### config.mk
export PLATFORM = ihp-sg13g2
export DESIGN_NAME = mmio_resp_sched
export DESIGN_NICKNAME = d
export VERILOG_FILES = /design/src/rtl/mmio_resp_sched_pkg.sv /design/src/rtl/mmio_resp_sched_prio_enc.sv /design/src/rtl/mmio_resp_sched.sv
export SDC_FILE = /design/constraint.sdc
export NUM_CORES = 1
export LEC_CHECK = 0
export ABC_CLOCK_PERIOD_IN_PS = 1500
export BUFFER_PORTS_ARGS = -buffer_cell sg13g2_buf_2
export CORE_MARGIN = 24
export CORE_UTILIZATION = 40
export CTS_BUF_LIST = sg13g2_buf_8
export DETAILED_ROUTE_END_ITERATION = 8
export GPL_ROUTABILITY_DRIVEN = 0
export GPL_TIMING_DRIVEN = 1
export PLACE_DENSITY = 0.65
export SYNTH_ARGS = -nofsm -noshare
export SYNTH_HDL_FRONTEND = slang
export SYNTH_SLANG_ARGS = --single-unit
### constraint.sdc
create_clock -name clock -period 1.5 [get_ports clock]
set_input_delay 0.3 -clock clock [delete_from_list [all_inputs] [get_ports clock]]
set_output_delay 0.3 -clock clock [all_outputs]
set_load 0.02 [all_outputs]
### src/rtl/mmio_resp_sched_pkg.sv
// -----------------------------------------------------------------------------
// mmio_resp_sched_pkg
// Constants shared by the L2 MMIO port, the peripherals and the response
// scheduler: the UMEM response status encoding, the scheduler state
// encoding and the widths of the MMIO address/data/debug-counter fields.
// -----------------------------------------------------------------------------
package mmio_resp_sched_pkg;

  localparam int DATA_W = 64;
  localparam int ADDR_W = 32;
  localparam int CNT_W  = 16;

  typedef logic [1:0] umemOk_t;

  localparam umemOk_t UMEM_READY = 2'b00;
  localparam umemOk_t UMEM_OK    = 2'b01;
  localparam umemOk_t UMEM_HOLD  = 2'b10;
  localparam umemOk_t UMEM_FAULT = 2'b11;

  typedef logic [1:0] schedState_t;

  localparam schedState_t ST_IDLE  = 2'd0;
  localparam schedState_t ST_WAIT  = 2'd1;
  localparam schedState_t ST_LOCK  = 2'd2;
  localparam schedState_t ST_FAULT = 2'd3;

endpackage

### src/rtl/mmio_resp_sched_prio_enc.sv
// -----------------------------------------------------------------------------
// mmio_prio_enc
// Combinational finder over the per-slot status bus: reports whether any
// slot is non-READY, the lowest such slot index (slot 0 wins), and whether
// more than one slot is non-READY at the same time.
//   devOK  in  2*NDEV  per-slot status, slot i at [2i+1:2i]
//   hit    out 1       at least one slot is non-READY
//   idx    out IDXW    lowest non-READY slot (0 when hit is low)
//   multi  out 1       two or more slots are non-READY
// -----------------------------------------------------------------------------
module mmio_prio_enc
  import mmio_resp_sched_pkg::*;
#(
  parameter  int NDEV = 6,
  localparam int IDXW = (NDEV > 1) ? $clog2(NDEV) : 1
) (
  input  logic [2*NDEV-1:0] devOK,
  output logic              hit,
  output logic [IDXW-1:0]   idx,
  output logic              multi
);

  always_comb begin
    hit   = 1'b0;
    idx   = '0;
    multi = 1'b0;
    // Ascending scan: the first responder claims idx, any later one only
    // flags the multi-hit.
    for (int i = 0; i < NDEV; i++) begin
      if (devOK[2*i +: 2] != UMEM_READY) begin
        if (hit) begin
          multi = 1'b1;
        end else begin
          idx = IDXW'(i);
        end
        hit = 1'b1;
      end
    end
  end

endmodule

### src/rtl/mmio_resp_sched.sv
// -----------------------------------------------------------------------------
// mmio_resp_sched
// Sequences each MMIO transaction from the L2 MMIO port across the
// peripheral response slots. The first slot to answer is locked for the
// rest of the transaction; an access nobody answers within TIMEOUT cycles
// is completed with FAULT so the core never stalls forever. Bus misses and
// multi-responder conflicts are recorded for debug.
//   clock         in   system clock
//   reset         in   synchronous, active-high
//   mmioAddr      in   32   request address from L2
//   mmioOpm       in   5    request opcode, 0 = no request
//   mmioInData    out  64   registered response data to L2
//   mmioOK        out  2    registered response status to L2
//   devOK         in   2*NDEV   per-slot status
//   devData       in   64*NDEV  per-slot read data
//   busy          out  1    a transaction is in progress
//   dbgMissAddr   out  32   address of the most recent timed-out access
//   dbgMissCount  out  16   saturating timeout count
//   dbgConflict   out  1    sticky multi-responder flag
// Registered outputs always take the value belonging to the state being
// entered, so a slot's status reaches L2 one cycle after it appears.
// -----------------------------------------------------------------------------
module mmio_resp_sched
  import mmio_resp_sched_pkg::*;
#(
  parameter int NDEV    = 6,
  parameter int TIMEOUT = 1024
) (
  input  logic                     clock,
  input  logic                     reset,
  input  logic [ADDR_W-1:0]        mmioAddr,
  input  logic [4:0]               mmioOpm,
  output logic [DATA_W-1:0]        mmioInData,
  output logic [1:0]               mmioOK,
  input  logic [2*NDEV-1:0]        devOK,
  input  logic [DATA_W*NDEV-1:0]   devData,
  output logic                     busy,
  output logic [ADDR_W-1:0]        dbgMissAddr,
  output logic [CNT_W-1:0]         dbgMissCount,
  output logic                     dbgConflict
);

  localparam int SELW = (NDEV > 1) ? $clog2(NDEV) : 1;
  localparam logic [CNT_W-1:0] TIMER_LAST = CNT_W'(TIMEOUT - 1);

  function automatic logic [CNT_W-1:0] satInc(input logic [CNT_W-1:0] v);
    return (v == {CNT_W{1'b1}}) ? v : v + 1'b1;
  endfunction

  schedState_t       state;
  logic [CNT_W-1:0]  timer;
  logic [SELW-1:0]   sel;
  logic [ADDR_W-1:0] reqAddr;

  logic              anyHit;
  logic [SELW-1:0]   hitIdx;
  logic              multiHit;
  umemOk_t           selOK;
  logic [DATA_W-1:0] selData;
  logic              reqActive;

  mmio_prio_enc #(.NDEV(NDEV)) uPrioEnc (
    .devOK (devOK),
    .hit   (anyHit),
    .idx   (hitIdx),
    .multi (multiHit)
  );

  assign selOK     = devOK[2*sel +: 2];
  assign selData   = devData[DATA_W*sel +: DATA_W];
  assign reqActive = (mmioOpm != 5'd0);
  assign busy      = (state != ST_IDLE);

  always_ff @(posedge clock) begin
    if (reset) begin
      state        <= ST_IDLE;
      timer        <= '0;
      sel          <= '0;
      mmioOK       <= UMEM_READY;
      mmioInData   <= '0;
      dbgMissAddr  <= '0;
      dbgMissCount <= '0;
      dbgConflict  <= 1'b0;
    end else begin
      case (state)
        ST_IDLE: begin
          mmioOK     <= UMEM_READY;
          mmioInData <= '0;
          if (reqActive) begin
            state   <= ST_WAIT;
            timer   <= '0;
            reqAddr <= mmioAddr;
          end
        end
        ST_WAIT: begin
          mmioOK     <= UMEM_READY;
          mmioInData <= '0;
          if (!reqActive) begin
            state <= ST_IDLE;
          end else if (anyHit) begin
            // A responder beats a timeout expiring in the same cycle.
            state      <= ST_LOCK;
            sel        <= hitIdx;
            mmioOK     <= devOK[2*hitIdx +: 2];
            mmioInData <= devData[DATA_W*hitIdx +: DATA_W];
            if (multiHit) dbgConflict <= 1'b1;
          end else if (timer == TIMER_LAST) begin
            state        <= ST_FAULT;
            mmioOK       <= UMEM_FAULT;
            dbgMissAddr  <= reqAddr;
            dbgMissCount <= satInc(dbgMissCount);
          end else begin
            timer <= timer + 1'b1;
          end
        end
        ST_LOCK: begin
          // A slot dropping back to READY while the request is still up
          // keeps the lock; L2 simply sees READY until it retires.
          if (selOK == UMEM_READY && !reqActive) begin
            state      <= ST_IDLE;
            mmioOK     <= UMEM_READY;
            mmioInData <= '0;
          end else begin
            mmioOK     <= selOK;
            mmioInData <= selData;
          end
        end
        ST_FAULT: begin
          mmioInData <= '0;
          if (!reqActive) begin
            state  <= ST_IDLE;
            mmioOK <= UMEM_READY;
          end else begin
            mmioOK <= UMEM_FAULT;
          end
        end
        default: begin
          state      <= ST_IDLE;
          mmioOK     <= UMEM_READY;
          mmioInData <= '0;
        end
      endcase
    end
  end

endmodule
==> metrics.md, run 1 <==
| Metric | Value |
|---|---|
| Final period util | `between 90% and 100%` |
| H-tree depth | `5` |
| Detailed-route wire length | `roughly 98000 um` |
| Post-synthesis mux area share | `16.2%` |
| Max-fanout violation count | `1` |
| Peak supply drop | `7960 uV` |
| Sequential fraction of the synthesis area | `between 30% and 40%` |
| CTS buffer count | `49` |
| I/O pin cnt | `between 500 and 600` |
| XOR/XNOR Fraction of Synth Area | `0.0529%` |
| Failing checks | `max-fanout violations` |
| Initial DRC count | `1765` |
| Slew HR | `86.5%` |
| Antenna violations before repair | `0` |
| Fillcell total | `3811` |
| Worst skew pair latency | `around 0.32 ns` |
| Post-synth top area cell | `dfrbpq_1` |
| Sw frac | `23.0%` |
| Hpwl dp | `82800 um` |
| Global route hottest layer | `Metal2` |
| Non-filler cells, final | `between 2000 and 3000` |
| Metal2 Usage GRT | `30.5%` |
| Final min period | `1.45 ns` |
| Simple-Gate Fraction of Synth Area | `33.5%` |
| Syn-to-layout area delta | `38.0%` |
| Final ANT Viol Nets | `0` |
| DRC Markers | `0` |
| CTS tree | `built` |
| TNS Setup | `0 ns` |
| #FFs+latches synth | `168` |
| Main area contributors after synthesis | `dfrbpq_1 (30%), mux4_1 (8.9%), mux2_1 (7.3%)` |
| Synth top cells by count | `dfrbpq_1 (168), nor2_1 (164), o21ai_1 (152)` |
| Clock power frac | `27.7%` |
| R2r worst-path depth | `7` |
| Die height | `~310 um` |
| Layout cell share with drive strength beyond 1 | `slightly below 30%` |
| Req. time, crit path | `about 1.7 ns` |
| Sequential power share | `49.4%` |
| Syn Area/Cell | `14.7 um2` |
| Largest family of logic cells by synthesized area | `simple AND/OR/NAND/NOR gates` |
| Largest net degree at the start of global routing | `17` |
| Achievable frequency | `0.688 GHz` |
| Number of cell rows | `68` |
| Via/cell ratio | `roughly 6.5` |
| Fin. Hold Viols | `0` |
| Grt Metal4 use | `0.996%` |
| CP endpoint kind | `flop` |
| Mapped cell area | `between 20000 and 30000 um2` |
| Top-count cell post-synth | `dfrbpq_1` |
| Synth warn | `1` |
| Slowest cell on crit path | `and4_1` |
| Total congestion overflow | `0` |
| Startpoint types | `flop` |
| Worst Max-Slew Pin Slew | `~0.34 ns` |
| Gate power share | `22.9%` |
| Final #Nets | `3262` |
| DRT Pass-1 Iters | `5` |
| Top-area cell type share of the netlist area | `approximately 30%` |
| Pwr Density | `roughly 370 nW/um2` |
| Hold_sp | `mmioAddr[9]` |
| Cells after Synth | `1867` |
| HP Class | `input port to flop` |
| Taps Inserted | `0` |
| Slew Limit Fails | `0` |
| Port Buffer Count | `550` |
| Psw | `0.00324 W` |
| Setup WS post-layout | `0.0464 ns` |
| Area after DPL | `36500 um2` |
| Number of diodes | `0` |
| Hold depth | `2` |
| Die area | `96000 um2` |
| Post-synth cell types | `34` |
| Core area | `67200 um2` |
| Worst slack after detailed placement | `-0.371 ns` |
| Crit. Startpoint | `sel[1]` |
| Max_cap viols | `0` |
| Power Internal | `0.0108 W` |
| Clk slew on worst S/H paths | `around 0.03 ns` |
| Via count | `around 18000` |
| Design area | `roughly 38000 um2` |
| Post-synthesis compound-gate area fraction | `11.7%` |
| Initial Util | `40.8%` |
| Clock buffer depth | `3` |
| WL/cell | `34.6 um` |
| Metal3 GRT Util | `20.8%` |
| Total GRT Usage | `approximately an eighth` |
| Slowest stage delay, CP | `0.26 ns` |
| Outcome | `complete, but fails checks` |
| Placed insts | `2770` |
| CP arrival | `1.65 ns` |
| Root buf cell | `buf_8` |
| Worst r2r src | `sel[1]` |
| CP Cell Sequence | `mux2_1 > a22oi_1 > and4_1 > buf_8 > buf_1 > a221oi_1 > or3_1` |
| Vias in the first global route | `approximately 18000` |
| RSZ-0062 raised after global routing | `yes` |
| Critical Path Fanout Max | `8` |
| Final setup fails | `0` |
| Critical path class | `flop to flop` |
| Pleak | `2080 nW` |
| Clock sinks | `about 170` |
| Clk_skew | `about 0.014 ns` |
| Chip width | `310 um` |
| First-pass GRT wire length | `~140000 um` |
| Top_reg_cell synth | `dfrbpq_1` |
-- placed cells by master, fill, tap and decap left out, drive strengths merged --
master	instances
or4	9
dfrbpq	168
inv	31
a21oi	69
and4	4
nor4	142
and3	132
a22oi	5
nor3	11
or3	71
or2	7
mux4	64
mux2	111
tiehi	168
nor2	164
o21ai	152
nand4	12
and2	10
nand2	149
a221oi	69
nand2b	68
xnor2	1
nand3b	2
buf	1037
nand3	151
a21o	11
nor2b	15
-- final timing paths --
check                    endpoint  slack [ns]
setup / recovery   mmioInData[10]        0.05
hold / removal         reqAddr[9]        0.18
setup reg to reg   mmioInData[10]        0.05
hold reg to reg   dbgMissAddr[10]        0.29
-- flip-flops by register name, summed over array words and instances (netlist names) --
register	flops
mmioOK	2
dbgConflict	1
reqAddr	32
timer	16
sel	3
dbgMissAddr	32
state	2
mmioInData	64
dbgMissCount	16
-- worst max-delay path, delay by kind of cell (launching register included) --
kind | cells | cell delay (ns)
compound gates | 2 | 0.23
buf+inv | 2 | 0.25
flops | 1 | 0.25
mux | 1 | 0.19
simple gates | 2 | 0.42
-- cells by family (layout without fill, tap and decap cells) --
kind of cell	after synthesis	in the layout
AND/OR/NAND/NOR	947	947
AO/OA/AOI/OAI	306	306
buffers and inverters	269	1068
multiplexers	175	175
flip-flops	168	168
other	1	168
XOR/XNOR	1	1
-- routing by layer --
layer	vias up	wire [um]
Metal5	-	393
Metal4	44	6530
Metal3	905	44300
Metal2	8683	46800
Metal1	8836	-
-- power by group through the flow --
stage	logic (W)	clock network, W	registers (W)
global placement	0.00311	0	0.00699
global route	0.00345	0.00417	0.00698
finish	0.00322	0.00389	0.00694
floorplan	0.00156	0	0.00703
detailed placement	0.00316	0	0.00700
CTS	0.00318	0.00395	0.00695
-- stage by stage --
step | power (W) | util, % | hold slack (ns)
2_1_floorplan | 0.00860 | - | 0.278
3_3_place_gp | 0.0101 | 54.3 | 0.280
3_5_place_dp | 0.0102 | 54.3 | 0.285
4_1_cts | 0.0141 | 56.1 | 0.124
5_1_grt | 0.0146 | 56.3 | 0.118
6_report | 0.0141 | 56.3 | 0.177
-- final cells by class --
type	count	area [um2]	area share, %
Timing Repair Buffer	988	10100	26.8
Inverter	23	125	0.331
Clock buffer	49	1160	3.06
Multi-Input combinational cell	1429	16900	44.7
Sequential cell	168	8240	21.8
Tie cell	168	1220	3.22
Clock inverter	8	43.5	0.115
-- repair_timing --
action / CTS / global route
pin swaps: 0 / 7
setup endpoints to repair: 13 / 116
hold buffers: 0 / 0
gates cloned: 0 / 0
gates resized for setup: 2 / 21
setup buffers: 0 / 6
Power figures use the tool's default switching activity.
==> run 2, diff against run 1 <==
--- a/config.mk
+++ b/config.mk
@@ -8,12 +8,13 @@
 export ABC_CLOCK_PERIOD_IN_PS = 1500
 export BUFFER_PORTS_ARGS = -buffer_cell sg13g2_buf_2
 export CORE_MARGIN = 24
-export CORE_UTILIZATION = 40
+export CORE_UTILIZATION = 50
 export CTS_BUF_LIST = sg13g2_buf_8
 export DETAILED_ROUTE_END_ITERATION = 8
 export GPL_ROUTABILITY_DRIVEN = 0
 export GPL_TIMING_DRIVEN = 1
-export PLACE_DENSITY = 0.65
+export PLACE_DENSITY = 0.79
+export RECOVER_POWER = 50
 export SYNTH_ARGS = -nofsm -noshare
 export SYNTH_HDL_FRONTEND = slang
 export SYNTH_SLANG_ARGS = --single-unit
==> run 2 against run 1 <==
Effect of this change:
- the run still ends with max-fanout violations unresolved
- clock skew about the same
- sequential power about the same
- fmax is 1.1% lower
- cell area grew 0.86%
- total power is 0.48% higher
- die area down 17%
- final cell count barely moved
- worst hold slack better by 0.0060 ns
- count of clock-buffer cells in the layout unchanged
- critical endpoint is now mmioInData[56]
- largest cell class unchanged
- highest routed layer unchanged
==> metrics.md, run 2 (synthesized netlist as in run 1, its figures left out) <==
| Metric | Value |
|---|---|
| Total GRT Usage | `15.6% (was 12.8%)` |
| Slowest stage delay, CP | `0.20 ns (was 0.26 ns)` |
| Gate power share | `22.8% (was 22.9%)` |
| Worst path top cell family by delay | `buffers and inverters (was simple AND/OR/NAND/NOR gates)` |
| CTS tree | `built (unchanged)` |
| Pwr Density | `370 nW/um2 (was 371 nW/um2)` |
| Startpoint types | `input port (was flop)` |
| CP arrival | `1.67 ns (was 1.65 ns)` |
| Slowest cell on crit path | `nor4_2 (was and4_1)` |
| Slew HR | `85.3% (was 86.5%)` |
| Clock sinks | `168 (unchanged)` |
| Failing checks | `max-fanout violations (unchanged)` |
| Buf/Inv on CP | `7 (was 2)` |
| Total congestion overflow | `0 (unchanged)` |
| Taps Inserted | `0 (unchanged)` |
| Worst skew pair latency | `0.31 ns (was 0.32 ns)` |
| Largest net degree at the start of global routing | `17 (unchanged)` |
| Sequential power share | `49.3% (was 49.4%)` |
| Largest registers | `mmioInData: 64 flops, dbgMissAddr: 32 flops, reqAddr: 32 flops (unchanged)` |
| Fillcell total | `2594 (was 3811)` |
| CP endpoint kind | `flop (unchanged)` |
| Clk_skew | `0.0143 ns (was 0.0145 ns)` |
| Number of cell rows | `61 (was 68)` |
| Fin. Hold Viols | `0 (unchanged)` |
| Initial Util | `50.9% (was 40.8%)` |
| Power Internal | `0.0108 W (about the same)` |
| DRT Pass-1 Iters | `5 (unchanged)` |
| Vias in the first global route | `18682 (was 18344)` |
| Number of diodes | `0 (unchanged)` |
| WL/cell | `35.3 um (was 34.6 um)` |
| Req. time, crit path | `1.70 ns (was 1.69 ns)` |
| Clock buffer depth | `3 (unchanged)` |
| TNS Setup | `0 ns (unchanged)` |
| Outcome | `complete, but fails checks (unchanged)` |
| Max reg flops | `64 (unchanged)` |
| First-pass GRT wire length | `143000 um (was 142000 um)` |
| Peak supply drop | `10700 uV (was 7960 uV)` |
| Layout cell share with drive strength beyond 1 | `28.4% (was 29.2%)` |
| Worst Max-Slew Pin Slew | `0.369 ns (was 0.338 ns)` |
| CP Cell Sequence | `buf_4 > nor4_2 > buf_2 > buf_1 > buf_1 > buf_2 > buf_1 > buf_8 > nand3_1 > and3_1 > nor4_1 > or3_1 (was mux2_1 > a22oi_1 > and4_1 > buf_8 > buf_1 > a221oi_1 > or3_1)` |
| Core area | `53900 um2 (was 67200 um2)` |
| I/O pin cnt | `551 (unchanged)` |
| Via/cell ratio | `6.74 (was 6.52)` |
| Max_cap viols | `0 (unchanged)` |
| Root buf cell | `buf_8 (unchanged)` |
| Final period util | `98.0% (was 96.9%)` |
| Die height | `282 um (was 310 um)` |
| Hpwl dp | `82500 um (was 82800 um)` |
| Critical path class | `input port to flop (was flop to flop)` |
| Fin util | `70.8% (was 56.3%)` |
| Achievable frequency | `0.680 GHz (was 0.688 GHz)` |
| Placed insts | `2766 (was 2770)` |
| CTS buffer count | `49 (unchanged)` |
| Non-filler cells, final | `2835 (was 2833)` |
| Antenna violations before repair | `0 (unchanged)` |
| Slew Limit Fails | `0 (unchanged)` |
| Area of the multi-input gates | `17300 um2 (was 16900 um2)` |
| Most common cell after layout, fill and taps aside | `buf_2 (unchanged)` |
| Worst slack after detailed placement | `-0.517 ns (was -0.371 ns)` |
| Final min period | `1.47 ns (was 1.45 ns)` |
| Most frequent cells in the layout | `buf_2 (547), buf_1 (301), tiehi (168) (was buf_2 (618), buf_1 (230), tiehi (168))` |
| Max-fanout violation count | `1 (unchanged)` |
| Final ANT Viol Nets | `0 (unchanged)` |
| Crit path top cell by count | `buf_1` |
| Most flop-heavy register | `mmioInData (unchanged)` |
| Final #Nets | `3264 (was 3262)` |
| DRC Markers | `0 (unchanged)` |
| Initial DRC count | `1918 (was 1765)` |
| Via count | `19109 (was 18468)` |
| FF+latch area | `8240 um2 (about the same)` |
| HP Class | `input port to flop (unchanged)` |
| Clock power frac | `27.9% (was 27.7%)` |
| Syn-to-layout area delta | `39.2% (was 38.0%)` |
| Chip width | `282 um (was 310 um)` |
| Port Buffer Count | `550 (unchanged)` |
| Detailed-route wire length | `100000 um (was 98000 um)` |
| Critical Path Fanout Max | `8 (unchanged)` |
| Hold-fix buffers at CTS | `0 (unchanged)` |
| Sw frac | `23.8% (was 23.0%)` |
| H-tree depth | `5 (unchanged)` |
| Final setup fails | `0 (unchanged)` |
| RSZ-0062 raised after global routing | `yes (unchanged)` |
| Setup WS post-layout | `0.0296 ns (was 0.0464 ns)` |
| Pleak | `1250 nW (was 2080 nW)` |
| Clk slew on worst S/H paths | `0.03 ns (about the same)` |
| Psw | `0.00335 W (was 0.00324 W)` |
| Die area | `79600 um2 (was 96000 um2)` |
==> run 2: final timing paths <==
path,from,slack (ns),cells past startpoint,endpoint
setup / recovery,devOK[0],0.03,12,mmioInData[56]
hold / removal,mmioAddr[5],0.18,2,reqAddr[5]
setup reg to reg,dbgMissCount[5],0.08,6,dbgMissCount[2]
hold reg to reg,dbgMissAddr[0],0.29,2,dbgMissAddr[0]
==> run 2: metrics by stage <==
| step | hold WS, ns | power [W] | cell area (um2) |
|---|---|---|---|
| 6_report | 0.183 | 0.0141 | 38200 |
| 5_1_grt | 0.135 | 0.0146 | 38200 |
| 4_1_cts | 0.145 | 0.0140 | 37700 |
| 3_5_place_dp | 0.285 | 0.0101 | 36400 |
| 3_3_place_gp | 0.281 | 0.0100 | 36400 |
| 2_1_floorplan | 0.278 | 0.00860 | 28600 |
==> run 2: power groups by stage <==
stage | Clock [W] | Combinational, W | Sequential (W)
4_1_cts | 0.00394 | 0.00313 | 0.00695
6_report | 0.00394 | 0.00322 | 0.00696
2_1_floorplan | 0 | 0.00156 | 0.00703
5_1_grt | 0.00415 | 0.00343 | 0.00699
3_3_place_gp | 0 | 0.00303 | 0.00698
3_5_place_dp | 0 | 0.00311 | 0.00700
==> run 2: what timing repair did <==
item | 4_1_cts | 5_1_grt
setup buffers | 5 | 14
gates resized for setup | 11 | 82
pin swaps | 4 | 29
setup endpoints to repair | 35 | 106
==> run 2: area by class of cell <==
| class | count | share of cell area (%) |
|---|---|---|
| multi-input cells | 1429 | 45.4 |
| clock inverters | 8 | 0.114 |
| flip-flops and latches | 168 | 21.6 |
| inverters | 23 | 0.328 |
| repair buffers | 990 | 26.3 |
| tie cells | 168 | 3.20 |
| clock buffers | 49 | 3.03 |
==> run 2: per-layer routing <==
metal	track usage, %	vias to the layer above	part of all wire [%]	routed length, um
Metal1	-	8826	-	-
Metal2	36.3	8998	46	46000
Metal3	24.7	1256	44	44100
Metal4	2.56	29	9.8	9770
Metal5	0	-	0.30	300
==> run 3, diff against run 2 <==
==> constraint.sdc (replaced) <==
create_clock -name clock -period 1.5 [get_ports clock]
set_input_delay 0 -clock clock [delete_from_list [all_inputs] [get_ports clock]]
set_output_delay 0 -clock clock [all_outputs]
set_load 0.02 [all_outputs]
==> run 3 against run 2 <==
Effect of this change:
- the run still ends with max-fanout violations unresolved
- via count is 3.1% higher
- wire length is 2.4% higher
- non-clock buffer count is 3 lower
- count of clock-buffer cells in the layout stayed put
- clock power is 2% higher
- sequential power hardly changed
==> metrics.md, run 3 (synthesized netlist as in run 1, its figures left out) <==
| Metric | Value |
|---|---|
| Outcome | `complete, but fails checks (unchanged)` |
| Failing checks | `max-fanout violations (unchanged)` |
| TNS Setup | `0 ns (unchanged)` |
| Initial DRC count | `2060 (was 1918)` |
| Area after DPL | `34800 um2 (was 36400 um2)` |
| Largest net degree at the start of global routing | `17 (unchanged)` |
| RSZ-0062 raised after global routing | `yes (unchanged)` |
| Die area | `79600 um2 (unchanged)` |
| Worst Max-Slew Pin Slew | `0.394 ns (was 0.369 ns)` |
| Fin. Hold Viols | `0 (unchanged)` |
| H-tree depth | `5 (unchanged)` |
| CTS tree | `built (unchanged)` |
| Most common cell after layout, fill and taps aside | `buf_2 (unchanged)` |
| Vias in the first global route | `18577 (was 18682)` |
| Fin util | `68.4% (was 70.8%)` |
| Critical path class | `flop to flop (was input port to flop)` |
| Hold Path Sink | `mmioInData[37] (was reqAddr[5])` |
| Req. time, crit path | `1.71 ns (was 1.70 ns)` |
| Pleak | `1310 nW (was 1250 nW)` |
| Most frequent cells in the layout | `buf_2 (501), buf_1 (384), tiehi (168) (was buf_2 (547), buf_1 (301), tiehi (168))` |
| Worst r2r src | `dbgMissCount[0] (was dbgMissCount[5])` |
| Hpwl dp | `82000 um (was 82500 um)` |
| Critical Path Fanout Max | `6 (was 8)` |
| CP endpoint kind | `flop (unchanged)` |
| Syn-to-layout area delta | `34.4% (was 39.2%)` |
| Initial Util | `50.9% (unchanged)` |
| DRT Pass-1 Iters | `5 (unchanged)` |
| Clock sinks | `168 (unchanged)` |
| Largest registers | `mmioInData: 64 flops, dbgMissAddr: 32 flops, reqAddr: 32 flops (unchanged)` |
| Core area | `53900 um2 (unchanged)` |
| RR Endpoint | `dbgMissCount[12] (was dbgMissCount[2])` |
| Slew HR | `84.3% (was 85.3%)` |
| Hold depth | `4 (was 2)` |
| Via count | `19692 (was 19109)` |
| First-pass GRT wire length | `146000 um (was 143000 um)` |
| Number of cell rows | `61 (unchanged)` |
| Final #Nets | `3261 (was 3264)` |
| Peak supply drop | `7350 uV (was 10700 uV)` |
| R2R Setup Slk | `0.06 ns (was 0.08 ns)` |
| Max reg flops | `64 (unchanged)` |
| Most flop-heavy register | `mmioInData (unchanged)` |
| Total congestion overflow | `0 (unchanged)` |
| Max-fanout violation count | `1 (unchanged)` |
| Port Buffer Count | `550 (unchanged)` |
| Final ANT Viol Nets | `0 (unchanged)` |
| Pwr Density | `382 nW/um2 (was 370 nW/um2)` |
| Clk slew on worst S/H paths | `0.03 ns (about the same)` |
| Max_cap viols | `0 (unchanged)` |
| I/O pin cnt | `551 (unchanged)` |
| Chip width | `282 um (unchanged)` |
| Achievable frequency | `0.694 GHz (was 0.680 GHz)` |
| WL/cell | `36.2 um (was 35.3 um)` |
| Startpoint types | `flop (was input port)` |
| Slew Limit Fails | `0 (unchanged)` |
| Taps Inserted | `0 (unchanged)` |
| R2r worst-path depth | `6 (unchanged)` |
| CP arrival | `1.65 ns (was 1.67 ns)` |
| Root buf cell | `buf_8 (unchanged)` |
| Worst skew pair latency | `0.32 ns (was 0.31 ns)` |
| HP Class | `input port to flop (unchanged)` |
| CTS buffer count | `49 (unchanged)` |
| Clock buffer depth | `3 (unchanged)` |
| Detailed-route wire length | `102000 um (was 100000 um)` |
| Design area | `36800 um2 (was 38200 um2)` |
| Final setup fails | `0 (unchanged)` |
| Final period util | `96.1% (was 98.0%)` |
| Final min period | `1.44 ns (was 1.47 ns)` |
| Antenna violations before repair | `1 (was 0)` |
| Via/cell ratio | `6.95 (was 6.74)` |
| Hold_sp | `devData[293] (was mmioAddr[5])` |
| Die height | `282 um (unchanged)` |
| Layout cell share with drive strength beyond 1 | `22.4% (was 28.4%)` |
| Total GRT Usage | `16.0% (was 15.6%)` |
| Clk_skew | `0.0201 ns (was 0.0143 ns)` |
| DRC Markers | `0 (unchanged)` |
[run 3: cell types whose count changed in the layout (fill, tap and decap cells not counted), sizes merged]
cell,previous run,this run
buf,1039,986
dlygate4sd3,0,50
antennanp,0,1
[run 3: through the flow]
stage,power [W],cells,hold WS [ns],setup slack (ns)
global placement,0.00985,2716,0.193,-0.0841
detailed placement,0.00993,2716,0.195,-0.122
finish,0.0141,2833,0.0229,0.0591
global route,0.0145,2833,0.000998,-0.0187
floorplan,0.00860,2034,0.131,0.113
CTS,0.0139,2819,0.000821,0.000516
[run 3: area by class of cell]
class	instances	area, um2
multi-input combinational	1429	17000
clock inverter	8	43.5
fill	2646	17100
inverter	23	125
sequential	168	8240
timing repair buffer	987	9080
antenna	1	5.44
clock buffer	49	1160
tie	168	1220
[run 3: layer usage]
| layer | share of wire, % | up-vias | wire length [um] | track usage [%] |
|---|---|---|---|---|
| Metal1 | - | 8837 | - | - |
| Metal2 | 46 | 9309 | 47500 | 39.6 |
| Metal3 | 42 | 1513 | 43300 | 23.8 |
| Metal4 | 11 | 33 | 11400 | 2.37 |
| Metal5 | 0.29 | - | 293 | 0 |
[run 3: report_power, final]
group / internal [W] / total (W) / switching, W
Combinational: 0.00150 / 0.00312 / 0.00163
Sequential: 0.00676 / 0.00697 / 0.000208
Clock: 0.00241 / 0.00400 / 0.00158
Total: 0.0107 / 0.0141 / 0.00342
[run 3: how the worst max path moves through the flow]
| stage | start | cells after the start | end | slack [ns] |
|---|---|---|---|---|
| 6_report | dbgMissCount[0] | 6 | dbgMissCount[12] | 0.06 |
| 3_3_place_gp | sel[2] | 7 | mmioInData[23] | -0.08 |
| 3_5_place_dp | devOK[5] | 10 | mmioInData[18] | -0.12 |
| 2_1_floorplan | timer[0] | 9 | dbgMissCount[10] | 0.11 |
| 4_1_cts | sel[2] | 7 | mmioInData[15] | 0.0005 |
| 5_1_grt | dbgMissCount[0] | 6 | dbgMissCount[12] | -0.02 |
[run 3: worst max-delay path: stages (launching register included)]
cell and delay (ns):
dfrbpq_1 0.24, nand4_1 0.14, buf_1 0.14, nor3_1 0.35
nand4_1 0.19, nor2_1 0.10, mux2_1 0.17
[run 3: repair_timing]
item / in CTS / in global routing
cloned: 0 / 0
resized for setup: 5 / 33
endpoints found under the hold margin: 40 / 6
setup buffers: 3 / 6
setup endpoints to repair: 40 / 105
hold buffers: 43 / 7
pin swaps: 2 / 6
